$ cat config.mk
export PLATFORM = ihp-sg13g2
export DESIGN_NAME = lsu_mem_wb
export DESIGN_NICKNAME = d
export VERILOG_FILES = /design/src/rtl/types_pkg.sv /design/src/rtl/lsu_load_align.sv /design/src/rtl/lsu_mem_wb.sv
export SDC_FILE = /design/constraint.sdc
export NUM_CORES = 1
export LEC_CHECK = 0
export BUFFER_PORTS_ARGS = -buffer_cell sg13g2_buf_2
export CELL_PAD_IN_SITES_DETAIL_PLACEMENT = 0
export CELL_PAD_IN_SITES_GLOBAL_PLACEMENT = 1
export CORE_MARGIN = 20
export CORE_UTILIZATION = 44
export CTS_CLUSTER_DIAMETER = 200
export CTS_CLUSTER_SIZE = 6
export DETAILED_ROUTE_END_ITERATION = 16
export PLACE_DENSITY = 0.95
export SYNTH_ARGS = -nofsm -noshare
export SYNTH_HDL_FRONTEND = slang
export SYNTH_HIERARCHICAL = 1
export SYNTH_SLANG_ARGS = --single-unit
$ cat constraint.sdc
create_clock -name clk -period 2.2 [get_ports clk]
set_clock_uncertainty 0.05 [all_clocks]
set_input_delay 0.11 -clock clk [delete_from_list [all_inputs] [get_ports clk]]
set_output_delay 0.11 -clock clk [all_outputs]
set_load 0.1 [all_outputs]
$ cat src/rtl/types_pkg.sv
// Shared types for the LSU: word/register types, the LSU state, RV32I size codes
// and helpers for legality and byte-enable generation.
package types_pkg;

    typedef logic [31:0] word_t;
    typedef logic [4:0]  reg_addr_t;
    typedef logic [3:0]  be_t;

    typedef enum logic [1:0] {
        StIdle,
        StReq,
        StWait,
        StDone
    } lsu_state_t;

    localparam logic [2:0] F3_B  = 3'b000;
    localparam logic [2:0] F3_H  = 3'b001;
    localparam logic [2:0] F3_W  = 3'b010;
    localparam logic [2:0] F3_BU = 3'b100;
    localparam logic [2:0] F3_HU = 3'b101;

    // Unsigned variants exist only for loads; sub-word accesses must be naturally aligned.
    function automatic logic lsu_legal(input logic is_load, input logic [2:0] f3,
                                       input logic [1:0] off);
        logic legal;
        case (f3)
            F3_B:    legal = 1'b1;
            F3_H:    legal = ~off[0];
            F3_W:    legal = (off == 2'b00);
            F3_BU:   legal = is_load;
            F3_HU:   legal = is_load & ~off[0];
            default: legal = 1'b0;
        endcase
        return legal;
    endfunction

    function automatic be_t lsu_be(input logic [1:0] size, input logic [1:0] off);
        be_t be;
        case (size)
            2'b00:   be = be_t'(4'b0001 << off);
            2'b01:   be = be_t'(4'b0011 << off);
            default: be = 4'b1111;
        endcase
        return be;
    endfunction

endpackage

$ cat src/rtl/lsu_load_align.sv
// Combinational load formatter: moves the addressed byte/half to bit 0 and
// sign- or zero-extends it according to funct3.
module lsu_load_align
    import types_pkg::*;
(
    input  word_t      rdata,
    input  logic [1:0] offset,
    input  logic [2:0] funct3,
    output word_t      data
);

    word_t shifted;

    always_comb begin
        shifted = rdata >> {offset, 3'b000};
        case (funct3)
            F3_B:    data = {{24{shifted[7]}}, shifted[7:0]};
            F3_BU:   data = {24'b0, shifted[7:0]};
            F3_H:    data = {{16{shifted[15]}}, shifted[15:0]};
            F3_HU:   data = {16'b0, shifted[15:0]};
            default: data = shifted;
        endcase
    end

endmodule

$ cat src/rtl/lsu_mem_wb.sv
// Load/store unit between execute and register-file writeback, driving a req/gnt/rvalid
// data memory port. Optional watchdog enabled by defining LSU_TIMEOUT_EN.
module lsu_mem_wb
    import types_pkg::*;
#(
    parameter int unsigned TIMEOUT_CYCLES = 64
) (
    input  logic       clk,
    input  logic       rst_n,
    input  logic       ex_valid,
    input  logic       ex_is_load,
    input  logic       ex_is_store,
    input  logic [2:0] ex_funct3,
    input  word_t      ex_addr,
    input  word_t      ex_store_data,
    input  reg_addr_t  ex_rd,
    output logic       dmem_req,
    output logic       dmem_we,
    output be_t        dmem_be,
    output word_t      dmem_addr,
    output word_t      dmem_wdata,
    input  logic       dmem_gnt,
    input  logic       dmem_rvalid,
    input  word_t      dmem_rdata,
    output logic       lsu_stall,
    output logic       lsu_wb_en,
    output reg_addr_t  lsu_wb_rd,
    output word_t      lsu_wb_data,
    output logic       lsu_fault
);

    lsu_state_t state_q, state_d;
    word_t      addr_q, addr_d;
    logic [2:0] funct3_q, funct3_d;
    reg_addr_t  rd_q, rd_d;
    logic       we_q, we_d;
    be_t        be_q, be_d;
    word_t      wdata_q, wdata_d;
    word_t      wb_data_q, wb_data_d;
    word_t      aligned;
    word_t      st_data;
    logic       accept;
    logic       timeout;

    assign accept = ex_valid & (ex_is_load | ex_is_store);

    always_comb begin
        case (ex_funct3[1:0])
            2'b00:   st_data = {4{ex_store_data[7:0]}};
            2'b01:   st_data = {2{ex_store_data[15:0]}};
            default: st_data = ex_store_data;
        endcase
    end

    lsu_load_align u_align (
        .rdata  (dmem_rdata),
        .offset (addr_q[1:0]),
        .funct3 (funct3_q),
        .data   (aligned)
    );

`ifdef LSU_TIMEOUT_EN
    localparam int unsigned CNT_W = $clog2(TIMEOUT_CYCLES + 1);
    logic [CNT_W-1:0] cnt_q;

    // Holds 0 in IDLE, so it is already clear on the first REQ cycle.
    always_ff @(posedge clk) begin
        if (!rst_n) begin
            cnt_q <= '0;
        end else if (state_q == StReq || state_q == StWait) begin
            cnt_q <= cnt_q + 1'b1;
        end else begin
            cnt_q <= '0;
        end
    end

    assign timeout = (state_q == StReq || state_q == StWait) && (cnt_q == CNT_W'(TIMEOUT_CYCLES));
`else
    logic unused_timeout_cfg;
    assign unused_timeout_cfg = ^TIMEOUT_CYCLES;
    assign timeout = 1'b0;
`endif

    always_comb begin
        state_d   = state_q;
        addr_d    = addr_q;
        funct3_d  = funct3_q;
        rd_d      = rd_q;
        we_d      = we_q;
        be_d      = be_q;
        wdata_d   = wdata_q;
        wb_data_d = wb_data_q;
        dmem_req  = 1'b0;
        lsu_stall = 1'b0;
        lsu_wb_en = 1'b0;
        lsu_fault = 1'b0;

        unique case (state_q)
            StIdle: begin
                if (accept) begin
                    if (lsu_legal(ex_is_load, ex_funct3, ex_addr[1:0])) begin
                        addr_d    = ex_addr;
                        funct3_d  = ex_funct3;
                        rd_d      = ex_rd;
                        we_d      = ex_is_store;
                        be_d      = lsu_be(ex_funct3[1:0], ex_addr[1:0]);
                        wdata_d   = st_data;
                        lsu_stall = 1'b1;
                        state_d   = StReq;
                    end else begin
                        lsu_fault = 1'b1;
                    end
                end
            end
            StReq: begin
                if (timeout) begin
                    lsu_fault = 1'b1;
                    state_d   = StIdle;
                end else begin
                    dmem_req  = 1'b1;
                    lsu_stall = 1'b1;
                    if (dmem_gnt) state_d = we_q ? StDone : StWait;
                end
            end
            StWait: begin
                if (timeout) begin
                    lsu_fault = 1'b1;
                    state_d   = StIdle;
                end else begin
                    lsu_stall = 1'b1;
                    if (dmem_rvalid) begin
                        wb_data_d = aligned;
                        state_d   = StDone;
                    end
                end
            end
            StDone: begin
                lsu_wb_en = ~we_q & (rd_q != '0);
                state_d   = StIdle;
            end
        endcase
    end

    always_ff @(posedge clk) begin
        if (!rst_n) begin
            state_q   <= StIdle;
            addr_q    <= '0;
            funct3_q  <= '0;
            rd_q      <= '0;
            we_q      <= 1'b0;
            be_q      <= '0;
            wdata_q   <= '0;
            wb_data_q <= '0;
        end else begin
            state_q   <= state_d;
            addr_q    <= addr_d;
            funct3_q  <= funct3_d;
            rd_q      <= rd_d;
            we_q      <= we_d;
            be_q      <= be_d;
            wdata_q   <= wdata_d;
            wb_data_q <= wb_data_d;
        end
    end

    assign dmem_we     = we_q;
    assign dmem_be     = be_q;
    assign dmem_addr   = {addr_q[31:2], 2'b00};
    assign dmem_wdata  = wdata_q;
    assign lsu_wb_rd   = rd_q;
    assign lsu_wb_data = wb_data_q;

endmodule

$ cat ihp-sg13g2_excerpts/config.mk
# Excerpt of ihp-sg13g2/config.mk
# The design's config.mk overrides what is set with ?=.
export DONT_USE_CELLS += \
sg13g2_lgcp_1 \
sg13g2_sighold \
sg13g2_slgcp_1 \
sg13g2_dfrbp_2
export MIN_ROUTING_LAYER    ?= Metal2
export MAX_ROUTING_LAYER    ?= Metal5
$ cat ihp-sg13g2_excerpts/tech.lef
# Excerpt of ihp-sg13g2/lef/sg13g2_tech.lef
LAYER Metal2
  TYPE ROUTING ;
  DIRECTION VERTICAL ;
  PITCH 0.48 ;
  WIDTH 0.20 ;
END Metal2
LAYER Metal3
  TYPE ROUTING ;
  DIRECTION HORIZONTAL ;
  PITCH 0.42 ;
  WIDTH 0.20 ;
END Metal3
LAYER Metal4
  TYPE ROUTING ;
  DIRECTION VERTICAL ;
  PITCH 0.48 ;
  WIDTH 0.20 ;
END Metal4
LAYER Metal5
  TYPE ROUTING ;
  DIRECTION HORIZONTAL ;
  PITCH 0.42 ;
  WIDTH 0.20 ;
END Metal5
# Excerpt of ihp-sg13g2/lef/sg13g2_stdcell.lef
SITE CoreSite
  CLASS CORE ;
  SIZE 0.48 BY 3.78 ;
END CoreSite
$ cat ihp-sg13g2_excerpts/setRC.tcl
# Excerpt of ihp-sg13g2/setRC.tcl
# Resistance in kohm and capacitance in pF, per um of wire. Final timing uses extracted values instead.
set_layer_rc -layer Metal2 -resistance 2.53519E-03 -capacitance 1.69121E-04
set_layer_rc -layer Metal3 -resistance 1.54329E-03 -capacitance 1.82832E-04
set_layer_rc -layer Metal4 -resistance 6.31424E-04 -capacitance 1.66454E-04
set_layer_rc -layer Metal5 -resistance 6.84051E-04 -capacitance 8.57431E-05
set_wire_rc -signal -resistance 2.07259E-03 -capacitance 1.73072E-04
set_wire_rc -clock -resistance 2.48603E-03 -capacitance 1.44812E-04
$ cat ihp-sg13g2_excerpts/cells.lib
/* An excerpt, not the whole library; the values are those that the flow read. It holds, for a
   selection of cell families, the type with the most instances after synthesis of the first run. It
   also covers part of the worst setup path after synthesis of the first run. Some of that path's
   arcs have their delay table, in full. Further tables are examples, with their first few index
   points only. Other cells, attributes and tables are omitted. */
/* ihp-sg13g2/lib/sg13g2_stdcell_typ_1p20V_25C.lib */
library (sg13g2_stdcell_typ_1p20V_25C) {
  delay_model : table_lookup;
  capacitive_load_unit (1,pf);
  leakage_power_unit : "1pW";
  time_unit : "1ns";
  voltage_unit : "1V";
  nom_temperature : 25;
  nom_voltage : 1.2;
  operating_conditions (sg13g2_stdcell_typ_1p20V_25C) {
    process : 1;
    temperature : 25;
    voltage : 1.2;
  }
  lu_table_template (TIMING_DELAY_7x7ds1) {
    variable_1 : input_net_transition;
    variable_2 : total_output_net_capacitance;
  }
  power_lut_template (passive_POWER_7x1ds1) {
    variable_1 : input_transition_time;
  }
  cell (sg13g2_buf_1) {
    area : 7.2576;
    cell_leakage_power : 110.317;
    pin (X) {
      direction : "output";
      function : "A";
      max_capacitance : 0.3;
    }
    pin (A) {
      direction : "input";
      capacitance : 0.00226339;
      rise_capacitance : 0.00229273;
      fall_capacitance : 0.00223405;
    }
  }
  cell (sg13g2_dfrbpq_1) {
    area : 48.9888;
    cell_leakage_power : 510.516;
    pin (Q) {
      direction : "output";
      function : "IQ";
      max_capacitance : 0.3;
      timing () {
        related_pin : "CLK";
        timing_sense : non_unate;
        timing_type : rising_edge;
        cell_rise (TIMING_DELAY_7x7ds1) {
          index_1 ("0.0186, 0.0966, 0.174, 0.3294, 0.6408, 1.263, 2.5074");
          index_2 ("0.001, 0.0234, 0.039, 0.0648, 0.108, 0.18, 0.3");
          values ( \
            "0.156312, 0.221556, 0.264872, 0.336742, 0.456284, 0.655461, 0.98727", \
            "0.193883, 0.259702, 0.303134, 0.374646, 0.494267, 0.693571, 1.02603", \
            "0.219552, 0.28525, 0.328671, 0.400172, 0.519756, 0.718981, 1.05283", \
            "0.258003, 0.323679, 0.367198, 0.438686, 0.558207, 0.75734, 1.0894", \
            "0.313349, 0.378983, 0.422406, 0.494019, 0.613563, 0.812697, 1.14462", \
            "0.389671, 0.455303, 0.498808, 0.570266, 0.689911, 0.889149, 1.22102", \
            "0.492522, 0.55849, 0.601935, 0.673454, 0.793027, 0.992345, 1.32417" \
          );
        }
      }
    }
    pin (CLK) {
      direction : "input";
      capacitance : 0.00276968;
      rise_capacitance : 0.00296935;
      fall_capacitance : 0.00253673;
      internal_power () {
        rise_power (passive_POWER_7x1ds1) {
          index_1 ("0.0186, 0.0966, 0.174");
          values ( \
            "0.0110468, 0.0106605, 0.0106869" \
          );
        }
      }
    }
    pin (D) {
      direction : "input";
      capacitance : 0.00141962;
      rise_capacitance : 0.00140953;
      fall_capacitance : 0.00142972;
    }
    pin (RESET_B) {
      direction : "input";
      capacitance : 0.00508666;
      rise_capacitance : 0.00509659;
      fall_capacitance : 0.00507838;
    }
    ff (IQ,IQN) {
      clear : "RESET_B'";
      clocked_on : "CLK";
      next_state : "D";
    }
  }
  cell (sg13g2_mux2_1) {
    area : 18.144;
    cell_leakage_power : 246.339;
    pin (X) {
      direction : "output";
      function : "(!S*A0)+(S*A1)";
      max_capacitance : 0.3;
    }
    pin (A0) {
      direction : "input";
      capacitance : 0.00278055;
      rise_capacitance : 0.00282301;
      fall_capacitance : 0.00273808;
    }
    pin (A1) {
      direction : "input";
      capacitance : 0.00288461;
      rise_capacitance : 0.0029269;
      fall_capacitance : 0.00284232;
    }
    pin (S) {
      direction : "input";
      capacitance : 0.00505031;
      rise_capacitance : 0.00509659;
      fall_capacitance : 0.00500403;
    }
  }
  cell (sg13g2_nand2_1) {
    area : 7.2576;
    cell_leakage_power : 81.2456;
    pin (Y) {
      direction : "output";
      function : "!(A*B)";
      max_capacitance : 0.3;
    }
    pin (A) {
      direction : "input";
      capacitance : 0.00288593;
      rise_capacitance : 0.00292764;
      fall_capacitance : 0.00284422;
    }
    pin (B) {
      direction : "input";
      capacitance : 0.00297812;
      rise_capacitance : 0.00309603;
      fall_capacitance : 0.0028602;
    }
  }
  cell (sg13g2_nor2b_1) {
    area : 9.072;
    pin (Y) {
      direction : "output";
      function : "!(A+!B_N)";
      max_capacitance : 0.3;
      timing () {
        related_pin : "B_N";
        timing_sense : positive_unate;
        timing_type : combinational;
        cell_fall (TIMING_DELAY_7x7ds1) {
          index_1 ("0.0186, 0.0966, 0.174, 0.3294, 0.6408, 1.263, 2.5074");
          index_2 ("0.001, 0.0234, 0.039, 0.0648, 0.108, 0.18, 0.3");
          values ( \
            "0.0589287, 0.112919, 0.147915, 0.205441, 0.3015, 0.46138, 0.72774", \
            "0.0923238, 0.147495, 0.182569, 0.240117, 0.336242, 0.49602, 0.762228", \
            "0.113054, 0.169206, 0.204346, 0.261917, 0.358008, 0.517771, 0.78403", \
            "0.141796, 0.200574, 0.23575, 0.293502, 0.38953, 0.549345, 0.81555", \
            "0.180153, 0.243676, 0.279303, 0.336598, 0.432651, 0.592597, 0.858562", \
            "0.227179, 0.300972, 0.337455, 0.394904, 0.490573, 0.650177, 0.915576", \
            "0.280666, 0.371576, 0.412031, 0.471462, 0.567971, 0.728887, 0.994759" \
          );
        }
      }
    }
    pin (A) {
      direction : "input";
      capacitance : 0.00292348;
      rise_capacitance : 0.00299738;
      fall_capacitance : 0.00284958;
    }
    pin (B_N) {
      direction : "input";
      capacitance : 0.00226593;
      rise_capacitance : 0.00229613;
      fall_capacitance : 0.00223574;
    }
  }
  cell (sg13g2_nor3_1) {
    area : 9.072;
    pin (Y) {
      direction : "output";
      function : "!(A+B+C)";
      max_capacitance : 0.3;
      timing () {
        related_pin : "B";
        timing_sense : negative_unate;
        timing_type : combinational;
        cell_rise (TIMING_DELAY_7x7ds1) {
          index_1 ("0.0186, 0.0966, 0.174, 0.3294, 0.6408, 1.263, 2.5074");
          index_2 ("0.001, 0.0234, 0.039, 0.0648, 0.108, 0.18, 0.3");
          values ( \
            "0.0713288, 0.270165, 0.406929, 0.632144, 1.00944, 1.63824, 2.68612", \
            "0.0964829, 0.298894, 0.436026, 0.66196, 1.03993, 1.66866, 2.71678", \
            "0.112423, 0.325133, 0.462346, 0.688677, 1.06671, 1.69619, 2.74478", \
            "0.133441, 0.375226, 0.51581, 0.743072, 1.12124, 1.75103, 2.80035", \
            "0.161297, 0.45986, 0.614888, 0.851935, 1.23404, 1.86441, 2.91316", \
            "0.203621, 0.587076, 0.772111, 1.03961, 1.44614, 2.08793, 3.13766", \
            "0.268895, 0.768212, 1.00489, 1.33168, 1.80298, 2.50073, 3.58586" \
          );
        }
      }
    }
    pin (A) {
      direction : "input";
      capacitance : 0.00301098;
      rise_capacitance : 0.00297013;
      fall_capacitance : 0.00305182;
    }
    pin (B) {
      direction : "input";
      capacitance : 0.00302226;
      rise_capacitance : 0.00301265;
      fall_capacitance : 0.00303188;
    }
    pin (C) {
      direction : "input";
      capacitance : 0.00289876;
      rise_capacitance : 0.00297618;
      fall_capacitance : 0.00282134;
    }
  }
  cell (sg13g2_o21ai_1) {
    area : 9.072;
    cell_leakage_power : 126.64;
    pin (Y) {
      direction : "output";
      function : "!((A1+A2)*B1)";
      max_capacitance : 0.3;
    }
    pin (A1) {
      direction : "input";
      capacitance : 0.00337155;
      rise_capacitance : 0.00346418;
      fall_capacitance : 0.00327892;
    }
    pin (A2) {
      direction : "input";
      capacitance : 0.0033406;
      rise_capacitance : 0.00352754;
      fall_capacitance : 0.00315366;
    }
    pin (B1) {
      direction : "input";
      capacitance : 0.00320963;
      rise_capacitance : 0.00329962;
      fall_capacitance : 0.00311964;
    }
  }
}
# ---- Word level (Yosys, flattened, before mapping)
# Index checks and enable logic that the tools add are counted.
dict set report word_totals {
  output_inout_bits 110
  wordCells 62
  regBits 111
}
dict set report op_classes {
  n_reduce_logical 10
  n_shift 3
  muxes 20
  n_bitwise 6
  eq_ne 15
}
# cell n
set ops {}
lappend ops {{case mux 32 bit (4 select lines)} 1}
lappend ops {{case mux 32 bit (2 select lines)} 1}
lappend ops {{>> shifter 32 x 5 -> 32 bit} 1}
lappend ops {{== test 3 bit, second input constant} 4}
lappend ops {{2-to-1 mux 1 bit} 10}
lappend ops {{2-to-1 mux 2 bit} 4}
lappend ops {{!= test 2 bit, second input constant} 4}
lappend ops {{case mux 2 bit (4 select lines)} 1}
lappend ops {{case mux 4 bit (2 select lines)} 1}
lappend ops {{== test 3 x 1 -> 1 bit, second input constant} 2}
lappend ops {{zero test 2 bit} 3}
lappend ops {{zero test 3 bit} 2}
lappend ops {{case mux 1 bit (5 select lines)} 1}
lappend ops {{nonzero test 5 bit} 1}
lappend ops {{== test 2 x 1 -> 1 bit, second input constant} 2}
lappend ops {{== test 2 bit, second input constant} 2}
lappend ops {{AND reduction 4 bit} 1}
lappend ops {{<< shifter 1 x 2 -> 4 bit, first input constant} 1}
lappend ops {{<< shifter 2 x 2 -> 4 bit, first input constant} 1}
lappend ops {{bitwise AND 1 bit} 3}
lappend ops {{== test 3 x 2 -> 1 bit, second input constant} 1}
lappend ops {{AND reduction 3 bit} 1}
lappend ops {{NOT 1 bit} 2}
lappend ops {{case mux 1 bit (2 select lines)} 1}
lappend ops {{other kinds (3)} 3}

# ---- Longest topological paths before layout
# Gate-level depths: netlist of the first run.
dict set report logic_depth {
  ltp_word 8
  ltp_mapped 9
  depth_no_buf 6
}

# ---- Cells and area by module
# The synthesis of the first run kept the hierarchy.
# module cells_each n_inst area_per_inst_um2
set modules_own_cells {}
lappend modules_own_cells {lsu_mem_wb 569 1 10425.5}
lappend modules_own_cells {lsu_load_align 129 1 1280.9}

# ---- Least setup slack after synthesis of the first run
# OpenSTA, ideal clock, no wires.
dict set report synth_path {
  kind {register to output}
  start {reg rd_q[1], in the netlist lsu_wb_rd[1]}
  end {out lsu_wb_en}
  path_buffers 0
  t_arrival_ns 1.637
  required_time_ns 2.040
  stages_incl_launch_ff 4
  path_slack_ns 0.403
  cell_sequence {dfrbpq_1 nor4_1 nor2b_1 nor3_1}
}
dict set report synth_via {
  elab_chain_cells 3
}
# item line_no
set synth_lines {}
lappend synth_lines {{from (decl)} lsu_mem_wb.sv:35} ;# reg_addr_t rd_q, rd_d;
lappend synth_lines {{from (signal assigned)} lsu_mem_wb.sv:158} ;# rd_q <= rd_d;
lappend synth_lines {{nonzero test 5 bit} lsu_mem_wb.sv:138} ;# lsu_wb_en = ~we_q & (rd_q != '0);
lappend synth_lines {{bitwise AND 1 bit} lsu_mem_wb.sv:138}
lappend synth_lines {{2-to-1 mux 1 bit} lsu_mem_wb.sv:98} ;# unique case (state_q)
lappend synth_lines {{to (decl)} lsu_mem_wb.sv:26} ;# output logic lsu_wb_en,
# No other way between the ends.

# ---- Worst setup path in the final report of the first run
dict set report layout_path {
  start {in ex_funct3[0]}
  end {reg addr_q[8]}
}
dict set report layout_via {
  elab_chain_cells 5
  elab_cells_between_ends 9
  classes_between {eq/ne (4); mux (3); reduce/logical (2)}
}
# item line_no
set layout_lines {}
lappend layout_lines {{from (decl)} lsu_mem_wb.sv:13} ;# input logic [2:0] ex_funct3,
lappend layout_lines {{== test 3 bit, or another cell as far along} types_pkg.sv:26} ;# case (f3)
lappend layout_lines {{case mux 1 bit (5 select lines) (*)} types_pkg.sv:26}
lappend layout_lines {{2-to-1 mux 1 bit (*)} lsu_mem_wb.sv:100} ;# if (accept) begin
lappend layout_lines {{2-to-1 mux 1 bit (*)} lsu_mem_wb.sv:98}
lappend layout_lines {{AND reduction 3 bit (no source line) (*)} n/a}
lappend layout_lines {{to (signal assigned)} lsu_mem_wb.sv:156} ;# addr_q <= addr_d;
lappend layout_lines {{to (decl)} lsu_mem_wb.sv:33} ;# word_t addr_q, addr_d;
# Every way passes the cells marked *; elsewhere a longest branch is shown, timed or not. The select of a mux whose other input is x is not followed.
# A chain may end at the register's enable or synchronous reset.

# ---- The excerpt's cells in the synthesized netlist of the first run
# cell_type n area_um2
set synth_cell_usage {}
lappend synth_cell_usage {dfrbpq_1 111 5437.8}
lappend synth_cell_usage {o21ai_1 97 880.0}
lappend synth_cell_usage {nand2_1 85 616.9}
lappend synth_cell_usage {mux2_1 75 1360.8}
lappend synth_cell_usage {buf_1 66 479.0}
lappend synth_cell_usage {nor2b_1 28 254.0}
lappend synth_cell_usage {nor3_1 3 27.2}
lappend synth_cell_usage {{types not in the excerpt (24)} 233 2650.8}
lappend synth_cell_usage {{all cells} 698 11706.5}

# ---- Worst setup path after synthesis of the first run, arc by arc
# OpenSTA, ideal clock, no wires.
dict set report synth_path_start {
  kind {register to output}
  launch_clock_arrival_ns 0.0000
}
# cell_type pins edges input_transition_ns fanout output_load_pF arc_delay_ns
set synth_arcs {}
lappend synth_arcs {dfrbpq_1 CLK->Q rise->rise 0.0000 3 0.1059 0.4414}
lappend synth_arcs {nor4_1 A->Y rise->fall 0.4338 1 0.0022 0.1358}
lappend synth_arcs {nor2b_1 B_N->Y fall->fall 0.0974 1 0.0030 0.0975}
lappend synth_arcs {nor3_1 B->Y fall->rise 0.0764 1 0.1000 0.9621}
dict set report synth_path_end {
  t_arrival_ns 1.6368
  required_time_ns 2.0400
  path_slack_ns 0.4032
}

==> reports/metrics.yaml, run 1 <==
cts:
  cts_sinks: 111
  post-cts-setup-buffers: 0
  cts_inserted_buffers: 17
  htreeDepth: 4
  clockBufferDepth: 2
  clk_pin_slew_ns: 0.03
  cts_tree: "built"
  worstSkewPairLatency_ns: 0.30
  cts_root_buffer: "buf_8"
worst_setup_path:
  critPathMaxStageDelay_ns: 0.37
  worst-setup-path-type: "in2reg"
  cpLargestDelayFamily: "buffers and inverters"
  r2r-end: "lsu_wb_data[20]"
  cp_cell_sequence: "dlygate4sd3_1 > buf_2 > nor4_2 > a21o_2 > buf_1 > buf_1 > buf_1 > buf_1 > nand4_1 > o21ai_1"
  crit_fanout: 8
  worstPathRequired_ns: 2.32
  end_kind: "flip-flop"
  reg2regPathDepth: 8
  critPathSlowestCell: "dlygate4sd3_1"
  startpoint_type: "input port"
  reg2reg_from: "addr_q[0]"
  cp_common_cell: "buf_1"
  arrival_ns: 1.79
  worst-path-buf-inv: 6
  r2r_setup_slack_ns: 0.61
final_layout:
  diodes: 0
  fillers: 1365
  num-nets-final: 1192
  final_cells: 1080
  final_core_util: 0.600
  syn_to_final_growth_pct: 32.4
  drive_above_1_share: 0.231
floorplan:
  ios: 221
  die_w_um: 203
  die_h_um: 203
  die_area_um2: 41300
  initial_core_util: 0.453
  rows: 42
  core_area_um2: 25800
  taps: 0
global_route:
  grt-ovfl-total: 0
  grt_max_degree: 17
  grt_pass1_wl_um: 43200
  antenna_found_initial: 0
  track_usage: 0.0924
  grt_pass1_vias: 6081
timing:
  report.final.setup_viol: 0
  rsz0062_at_grt: "no"
  hold_ws_ns: 0.0256
  setup_tns_ns: 0
  drv_fanout: 1
  post-route-min-period_ns: 1.66
  final_hold_viol_count: 0
  period_share: 0.755
  worstMarginPinSlew_ns: 0.502
  fmax_mhz: 602
  report.final.slew_viol_count: 0
  max_slew_margin: 0.800
placement:
  dp.cells: 1012
  gp_congestion: 0.610
  io_buffers: 218
  hpwlAfterDp_um: 22900
power:
  clockPowerShare: 0.310
  swShare: 0.217
  ir_drop_mv: 17.4
  seqPwrFrac: 0.533
  power_leakage_nw: 752
  total_power_mw: 5.36
  p_switching_mw: 1.16
  internal_power_mw: 4.20
  comb_power_share: 0.157
  pwr_density_cell_nw_per_um2: 346
synth:
  synth_top_area_share: 0.465
  synth_largest_area_cell: "dfrbpq_1"
  synth_comb_area_leader: "simple AND/OR/NAND/NOR gates"
  synth_compound_area_frac: 0.108
  yosysWarningCount: 4
  synth-simple-area-share: 0.204
  ys_top_cells_by_count: "111 x dfrbpq_1, 97 x o21ai_1, 85 x nand2_1, 75 x mux2_1, 75 x nand4_1"
  syn_area_per_cell_um2: 16.8
  yosys-top-cells-area: "dfrbpq_1 46%, mux2_1 12%, o21ai_1 7.5%, nand4_1 7.0%, nand2_1 5.3%"
  muxShareOfSynthArea: 0.116
  synth_cells: 698
  synth_cell_types: 31
  ys_seq_elements: 111
  ys_seq_area_frac: 0.465
  yosysMostFrequentCell: "dfrbpq_1"
  netlist_area_um2: 11700
  synthFlopType: "dfrbpq_1"
  synthXorXnorAreaFrac: 0
min_path:
  worstHoldStart: "rst_n"
  holdCritPathClass: "in2reg"
  min_to: "funct3_q[1]"
  worstHoldPathCells: 3
outcome:
  status: "finished, violations left"
  violations: "fanout limit"
detailed_routing:
  vias: 6052
  ant_nets: 0
  drt_pass1_iterations: 5
  wl_metal3_um: 12500
  avgRoutedWirePerCell_um: 26.7
  via_per_inst: 5.60
  routed_wl_um: 28800
  metal4_length_um: 1070
  drc: 0
  wl_metal2_um: 15200
  dr.first_iter.drc_count: 338
run:
  cap_violations: 0
through the flow:
stage | setup WS, ns | cell area (um^2)
final | 0.538 | 15500
after global routing | 0.473 | 15500
after CTS | 0.612 | 15500
after detailed placement | 0.641 | 13900
after global placement | 0.682 | 13900
after floorplan | 0.403 | 12500
worst reg2reg max path, delay by kind of cell (launching register included):
kind	cells	stage delay (ns)
flops	1	0.24
buf+inv	2	0.43
simple gates	2	0.16
mux	2	0.27
compound gates	2	0.32
final cells by class:
type / instances / area [um^2] / area share
clock buffers: 17 / 749 / 0.0484
clock inverters: 1 / 5.44 / 0.000351
inverters: 6 / 32.7 / 0.00211
multi-input cells: 476 / 5020 / 0.324
flip-flops and latches: 111 / 5440 / 0.351
tie cells: 113 / 820 / 0.0529
repair buffers: 356 / 3430 / 0.222
metal layers:
layer   share of wire  GRT usage
Metal5              0          0
Metal4          0.037    0.00298
Metal3           0.43      0.139
Metal2           0.53      0.239
registers in the layout, indices dropped and copies added, names as in the netlist:
register / count
addr_q: 32
dmem_be: 4
dmem_wdata: 32
dmem_we: 1
funct3_q: 3
lsu_wb_data: 32
lsu_wb_rd: 5
state_q: 2
power by group through the flow:
stage | registers, mW | clock network (mW) | logic (mW)
finish | 2.86 | 1.66 | 0.841
detailed placement | 2.89 | 0 | 0.776
floorplan | 3.03 | 0 | 0.474
global placement | 2.88 | 0 | 0.772
CTS | 2.86 | 1.70 | 0.830
global route | 2.86 | 1.78 | 0.898
worst max path at each step:
stage	cells after the start	startpoint	to	slack, ns
2_1_floorplan	3	lsu_wb_rd[1]	lsu_wb_en	0.40
3_3_place_gp	8	addr_q[0]	lsu_wb_data[23]	0.68
3_5_place_dp	8	addr_q[0]	lsu_wb_data[23]	0.64
4_1_cts	10	ex_addr[1]	addr_q[8]	0.61
5_1_grt	8	addr_q[0]	lsu_wb_data[19]	0.47
6_report	10	ex_funct3[0]	addr_q[8]	0.54
kinds of logic (layout without fill, tap and decap cells):
kind of cell           Yosys count  count (layout)
AND/OR/NAND/NOR                264             264
multiplexers                    75              75
buffers and inverters          109             380
other                            2             113
flip-flops                     111             111
AO/OA/AOI/OAI                  137             137
repair_timing:
| item | CTS | global route |
|---|---|---|
| endpoints found under the hold margin | 48 | 2 |
| gates resized for setup | 0 | 0 |
| hold buffers | 48 | 2 |
layout by cell type, fill, tap and decap left out, drive strengths merged:
master,netlist,final
a21o,1,1
a21oi,37,37
a221oi,1,1
a22oi,1,1
and2,38,38
and3,1,1
and4,1,1
buf,103,323
dfrbpq,111,111
dlygate4sd3,0,50
inv,6,7
mux2,75,75
nand2,94,94
nand2b,2,2
nand3,1,1
nand4,75,75
nor2,17,17
nor2b,28,28
nor3,4,4
nor4,2,2
o21ai,97,97
or2,1,1
tiehi,1,111
tielo,1,2
Power figures use the tool's default switching activity.
==> run 2, diff against run 1 <==
- CORE_UTILIZATION: 44 -> 41
- PLACE_DENSITY: 0.95 -> 0.9
- clock period: 2.2 -> 1.6 ns (I/O delays scaled with it)
==> reports/metrics.yaml, run 2 (synthesized netlist as in run 1, its figures left out) <==
placement:
  gp_congestion: 0.605  # was 0.610
  place_area_um2: 14000  # was 13900 um^2
  hpwlAfterDp_um: 23500  # was 22900 um
  io_buffers: 218  # unchanged
worst_setup_path:
  worstPathRequired_ns: 1.74  # was 2.32 ns
  reg2regPathDepth: 8  # unchanged
  crit_fanout: 8  # unchanged
  cp_common_cell: "mux2_1"  # was buf_1
  worstSetupEndpoint: "lsu_wb_data[21]"  # was addr_q[8]
  cp-startpoint: "addr_q[0]"  # was ex_funct3[0]
  arrival_ns: 1.62  # was 1.79 ns
  r2r-end: "lsu_wb_data[21]"  # was lsu_wb_data[20]
  reg2reg_from: "addr_q[0]"  # unchanged
  worst-setup-path-type: "reg2reg"  # was in2reg
  critPathSlowestCell: "dfrbpq_1"  # was dlygate4sd3_1
  critPathMaxStageDelay_ns: 0.24  # was 0.37 ns
  r2r_setup_slack_ns: 0.12  # was 0.61 ns
  cp_cell_sequence: "mux2_1 > mux2_1 > a221oi_1 > buf_1 > buf_2 > o21ai_1 > mux2_1 > and2_1"  # was dlygate4sd3_1 > buf_2 > nor4_2 > a21o_2 > buf_1 > buf_1 > buf_1 > buf_1 > nand4_1 > o21ai_1
  startpoint_type: "flip-flop"  # was input port
  end_kind: "flip-flop"  # unchanged
global_route:
  antenna_found_initial: 0  # unchanged
  track_usage: 0.0890  # was 0.0924
  grt-ovfl-total: 0  # unchanged
  grt_pass1_wl_um: 44000  # was 43200 um
  grt_pass1_vias: 6114  # was 6081
  grt_max_degree: 17  # unchanged
cts:
  post-cts-setup-buffers: 0  # unchanged
  cts_tree: "built"  # unchanged
  worstSkewPairLatency_ns: 0.30  # about the same
  cts_root_buffer: "buf_8"  # unchanged
  clk_pin_slew_ns: 0.03  # about the same
  clockBufferDepth: 2  # unchanged
  htreeDepth: 4  # unchanged
  cts_inserted_buffers: 17  # unchanged
  cts_sinks: 111  # unchanged
timing:
  period_share: 0.923
  drv_fanout: 1  # unchanged
  rsz0062_at_grt: "no"  # unchanged
  report.final.setup_viol: 0  # unchanged
  max_slew_margin: 0.817  # was 0.800
  fmax_mhz: 677
  post-route-min-period_ns: 1.48
  setup_tns_ns: 0  # unchanged
  report.final.slew_viol_count: 0  # unchanged
  worstMarginPinSlew_ns: 0.458  # was 0.502 ns
  final_hold_viol_count: 0  # unchanged
detailed_routing:
  vias: 6035  # was 6052
  avgRoutedWirePerCell_um: 26.8  # was 26.7 um
  routed_wl_um: 29300  # was 28800 um
  drc: 0  # unchanged
  ant_nets: 0  # unchanged
  dr.first_iter.drc_count: 358  # was 338
  via_per_inst: 5.53  # was 5.60
  drt_pass1_iterations: 4  # was 5
floorplan:
  die_area_um2: 43700  # was 41300 um^2
  rows: 43  # was 42
  core_area_um2: 27400  # was 25800 um^2
  taps: 0  # unchanged
  die_w_um: 209  # was 203 um
  ios: 221  # unchanged
  die_h_um: 209  # was 203 um
  initial_core_util: 0.427  # was 0.453
final_layout:
  drive_above_1_share: 0.236  # was 0.231
  layout_commonest_cell: "buf_2"  # unchanged
  diodes: 0  # unchanged
  syn_to_final_growth_pct: 33.3  # was 32.4%
  stdcell_area_um2: 15600  # was 15500 um^2
  layout_common_cells: "225 x buf_2, 111 x dfrbpq_1, 111 x tiehi"  # was 219 x buf_2, 111 x dfrbpq_1, 111 x tiehi
  fillers: 1512  # was 1365
  seq_area_um2: 5440  # unchanged
  multi_input_area_um2: 5020  # about the same
  num-nets-final: 1203  # was 1192
  final_core_util: 0.570  # was 0.600
run:
  cap_violations: 0  # unchanged
outcome:
  status: "finished, violations left"  # unchanged
  violations: "fanout limit"  # unchanged
power:
  total_power_mw: 7.39  # was 5.36 mW
  pwr_density_cell_nw_per_um2: 474  # was 346 nW/um^2
  ir_drop_mv: 12.3  # was 17.4 mV
  power_leakage_nw: 835  # was 752 nW
min_path:
  holdCritPathClass: "in2reg"  # unchanged
[run 2: per-layer routing]
metal   track usage  wire length [um]
Metal3        0.137             12800
Metal5            0                 0
Metal4     0.000703               688
Metal2        0.229             15800
[run 2: area by class of cell]
class	count	area share
Clock inverter	1	0.000349
Tie cell	113	0.0526
Multi-Input combinational cell	476	0.322
Inverter	6	0.00209
Clock buffer	17	0.0480
Sequential cell	111	0.349
Timing Repair Buffer	367	0.226
[run 2: report_power, final]
group / switching, mW / internal (mW)
Combinational: 0.777 / 0.392
Sequential: 0.0395 / 3.89
Clock: 0.792 / 1.50
[run 2: worst max-delay path: cells and delay by family, from the launching register on]
kind                   cells  cell delay [ns]
DFF                        1             0.24
AOI/OAI and AO/OA          2             0.26
buffers and inverters      2             0.30
and+or+nand+nor            1             0.07
muxes                      3             0.44
[run 2: per-stage QoR]
step | hold slack, ns | setup slack (ns) | instances
finish | 0.0296 | 0.124 | 1091
global route | 0.0151 | 0.00271 | 1091
floorplan | 0.130 | 0.259 | 809
global placement | 0.196 | 0.165 | 1023
detailed placement | 0.200 | 0.128 | 1023
CTS | 0.00809 | 0.0972 | 1091
[run 2: repair_timing]
action,4_1_cts,5_1_grt
hold buffers,50,0
setup endpoints to repair,0,7
hold endpoints to repair,51,0
resized for setup,0,1
[run 2: worst min path at each step]
stage | from | endpoint | depth (start not counted)
after floorplan | ex_addr[10] | addr_q[10] | 2
after global placement | ex_addr[18] | addr_q[18] | 3
after detailed placement | ex_addr[23] | addr_q[23] | 3
after CTS | ex_store_data[16] | dmem_wdata[16] | 4
after global routing | ex_store_data[13] | dmem_wdata[13] | 4
final | ex_store_data[19] | dmem_wdata[19] | 4
==> run 3, diff against run 2 <==
- CORE_ASPECT_RATIO: default -> 1.1
- GPL_TIMING_DRIVEN: default -> 0
- PLACE_DENSITY: 0.9 -> 0.86
==> reports/metrics.yaml, run 3 (synthesized netlist as in run 1, its figures left out) <==
outcome:
  status: "finished, violations left"  # unchanged
  violations: "fanout limit"  # unchanged
power:
  total_power_mw: 7.59  # was 7.39 mW
  pwr_density_cell_nw_per_um2: 457  # was 474 nW/um^2
  power_leakage_nw: 825  # was 835 nW
  ir_drop_mv: 5.26  # was 12.3 mV
global_route:
  grt-ovfl-total: 0  # unchanged
  antenna_found_initial: 0  # unchanged
  grt_pass1_vias: 6684  # was 6114
  track_usage: 0.101  # was 0.0890
  grt_pass1_wl_um: 49000  # was 44000 um
  grt_max_degree: 17  # unchanged
min_path:
  holdCritPathClass: "in2reg"  # unchanged
  worstHoldStart: "ex_store_data[23]"  # was ex_store_data[19]
worst_setup_path:
  end_kind: "flip-flop"  # unchanged
  critPathMaxStageDelay_ns: 0.37  # was 0.24 ns
  r2r_setup_slack_ns: 0.13  # was 0.12 ns
  reg2reg_from: "state_q[1]"  # was addr_q[0]
  cp_cell_sequence: "dlygate4sd3_1 > buf_2 > nor4_2 > a21o_2 > buf_8 > and2_1 > buf_8 > buf_16 > buf_4 > buf_16 > buf_1 > o21ai_1"  # was mux2_1 > mux2_1 > a221oi_1 > buf_1 > buf_2 > o21ai_1 > mux2_1 > and2_1
  critPathSlowestCell: "dlygate4sd3_1"  # was dfrbpq_1
  crit_fanout: 8  # unchanged
  worst-path-buf-inv: 8  # was 2
  cpLargestDelayFamily: "buffers and inverters"  # was multiplexers
  startpoint_type: "input port"  # was flip-flop
  cp-startpoint: "ex_funct3[2]"  # was addr_q[0]
  worst-setup-path-type: "in2reg"  # was reg2reg
  arrival_ns: 1.65  # was 1.62 ns
  worstPathRequired_ns: 1.73  # was 1.74 ns
run:
  cap_violations: 0  # unchanged
detailed_routing:
  via_per_inst: 5.52  # was 5.53
  avgRoutedWirePerCell_um: 28.8  # was 26.8 um
  dr.first_iter.drc_count: 300  # was 358
  drt_pass1_iterations: 4  # unchanged
  routed_wl_um: 33300  # was 29300 um
  ant_nets: 0  # unchanged
  drc: 0  # unchanged
  vias: 6371  # was 6035
floorplan:
  rows: 46  # was 43
  die_w_um: 201  # was 209 um
  ios: 221  # unchanged
  initial_core_util: 0.419  # was 0.427
  core_area_um2: 28000  # was 27400 um^2
  die_h_um: 217  # was 209 um
  die_area_um2: 43700  # about the same
  taps: 0  # unchanged
cts:
  worstSkewPairLatency_ns: 0.31  # was 0.30 ns
  cts_sinks: 111  # unchanged
  clk_pin_slew_ns: 0.03  # about the same
  cts_root_buffer: "buf_8"  # unchanged
  cts_tree: "built"  # unchanged
  htreeDepth: 4  # unchanged
  clockBufferDepth: 2  # unchanged
  cts_inserted_buffers: 17  # unchanged
timing:
  hold_ws_ns: 0.0216  # was 0.0296 ns
  final_hold_viol_count: 0  # unchanged
  post-route-min-period_ns: 1.52  # was 1.48 ns
  report.final.slew_viol_count: 0  # unchanged
  worstMarginPinSlew_ns: 0.302  # was 0.458 ns
  report.final.setup_viol: 0  # unchanged
  period_share: 0.948  # was 0.923
  max_slew_margin: 0.880  # was 0.817
  fmax_mhz: 659  # was 677 MHz
  drv_fanout: 1  # unchanged
final_layout:
  fillers: 1529  # was 1512
  num-nets-final: 1266  # was 1203
  layout_common_cells: "230 x buf_2, 116 x buf_1, 111 x tiehi"  # was 225 x buf_2, 111 x dfrbpq_1, 111 x tiehi
  drive_above_1_share: 0.257  # was 0.236
  final_core_util: 0.595  # was 0.570
  diodes: 0  # unchanged
  final_cells: 1154  # was 1091
  syn_to_final_growth_pct: 42.1  # was 33.3%
  layout_commonest_cell: "buf_2"  # unchanged
placement:
  hpwlAfterDp_um: 26800  # was 23500 um
  dp.cells: 1083  # was 1023
  gp_congestion: 0.569  # was 0.605
  io_buffers: 214  # was 218
run 3: through the flow:
stage	setup TNS, ns	cell area (um^2)	worst slack (ns)
after global placement	0	14500	0.148
after global routing	-0.000825	16600	-0.000825
after floorplan	0	12500	0.259
after CTS	0	16500	0.000254
final	0	16600	0.0830
after detailed placement	-5.81	14900	-0.206
run 3: area by class of cell:
type | count | area (um^2) | area share
sequential | 111 | 5440 | 0.327
multi-input combinational | 476 | 5030 | 0.302
buffer | 101 | 1220 | 0.0732
clock buffer | 17 | 749 | 0.0450
timing repair buffer | 329 | 3340 | 0.201
clock inverter | 1 | 5.44 | 0.000327
tie | 113 | 820 | 0.0493
inverter | 6 | 32.7 | 0.00196
run 3: worst reg2reg max path, stage delays in order (launching register included):
cell	delay, ns
dfrbpq_1	0.24
nor3_2	0.14
buf_8	0.11
and2_1	0.10
buf_8	0.09
buf_16	0.07
buf_4	0.15
buf_16	0.10
buf_1	0.18
o21ai_1	0.11
run 3: per-layer routing:
metal	wire length [um]	GRT usage
Metal2	18100	0.258
Metal5	0	0
Metal3	14100	0.153
Metal4	1100	0.00387
run 3: final timing paths:
check / end / cells after the start
setup / recovery: dmem_wdata[1] / 12
hold / removal: dmem_wdata[23] / 4
setup reg to reg: dmem_wdata[1] / 9
hold reg to reg: addr_q[22] / 2
run 3: where the power goes:
part / switching [mW] / internal (mW)
Clock: 0.810 / 1.50
Sequential: 0.0381 / 3.89
Combinational: 0.840 / 0.514
run 3: what timing repair did:
item | 4_1_cts | 5_1_grt
cloned | 0 | 0
pin swaps | 0 | 2
hold buffers | 50 | 1
gates resized for setup | 15 | 17
setup endpoints to repair | 44 | 58
setup buffers | 1 | 3
hold endpoints to repair | 50 | 1
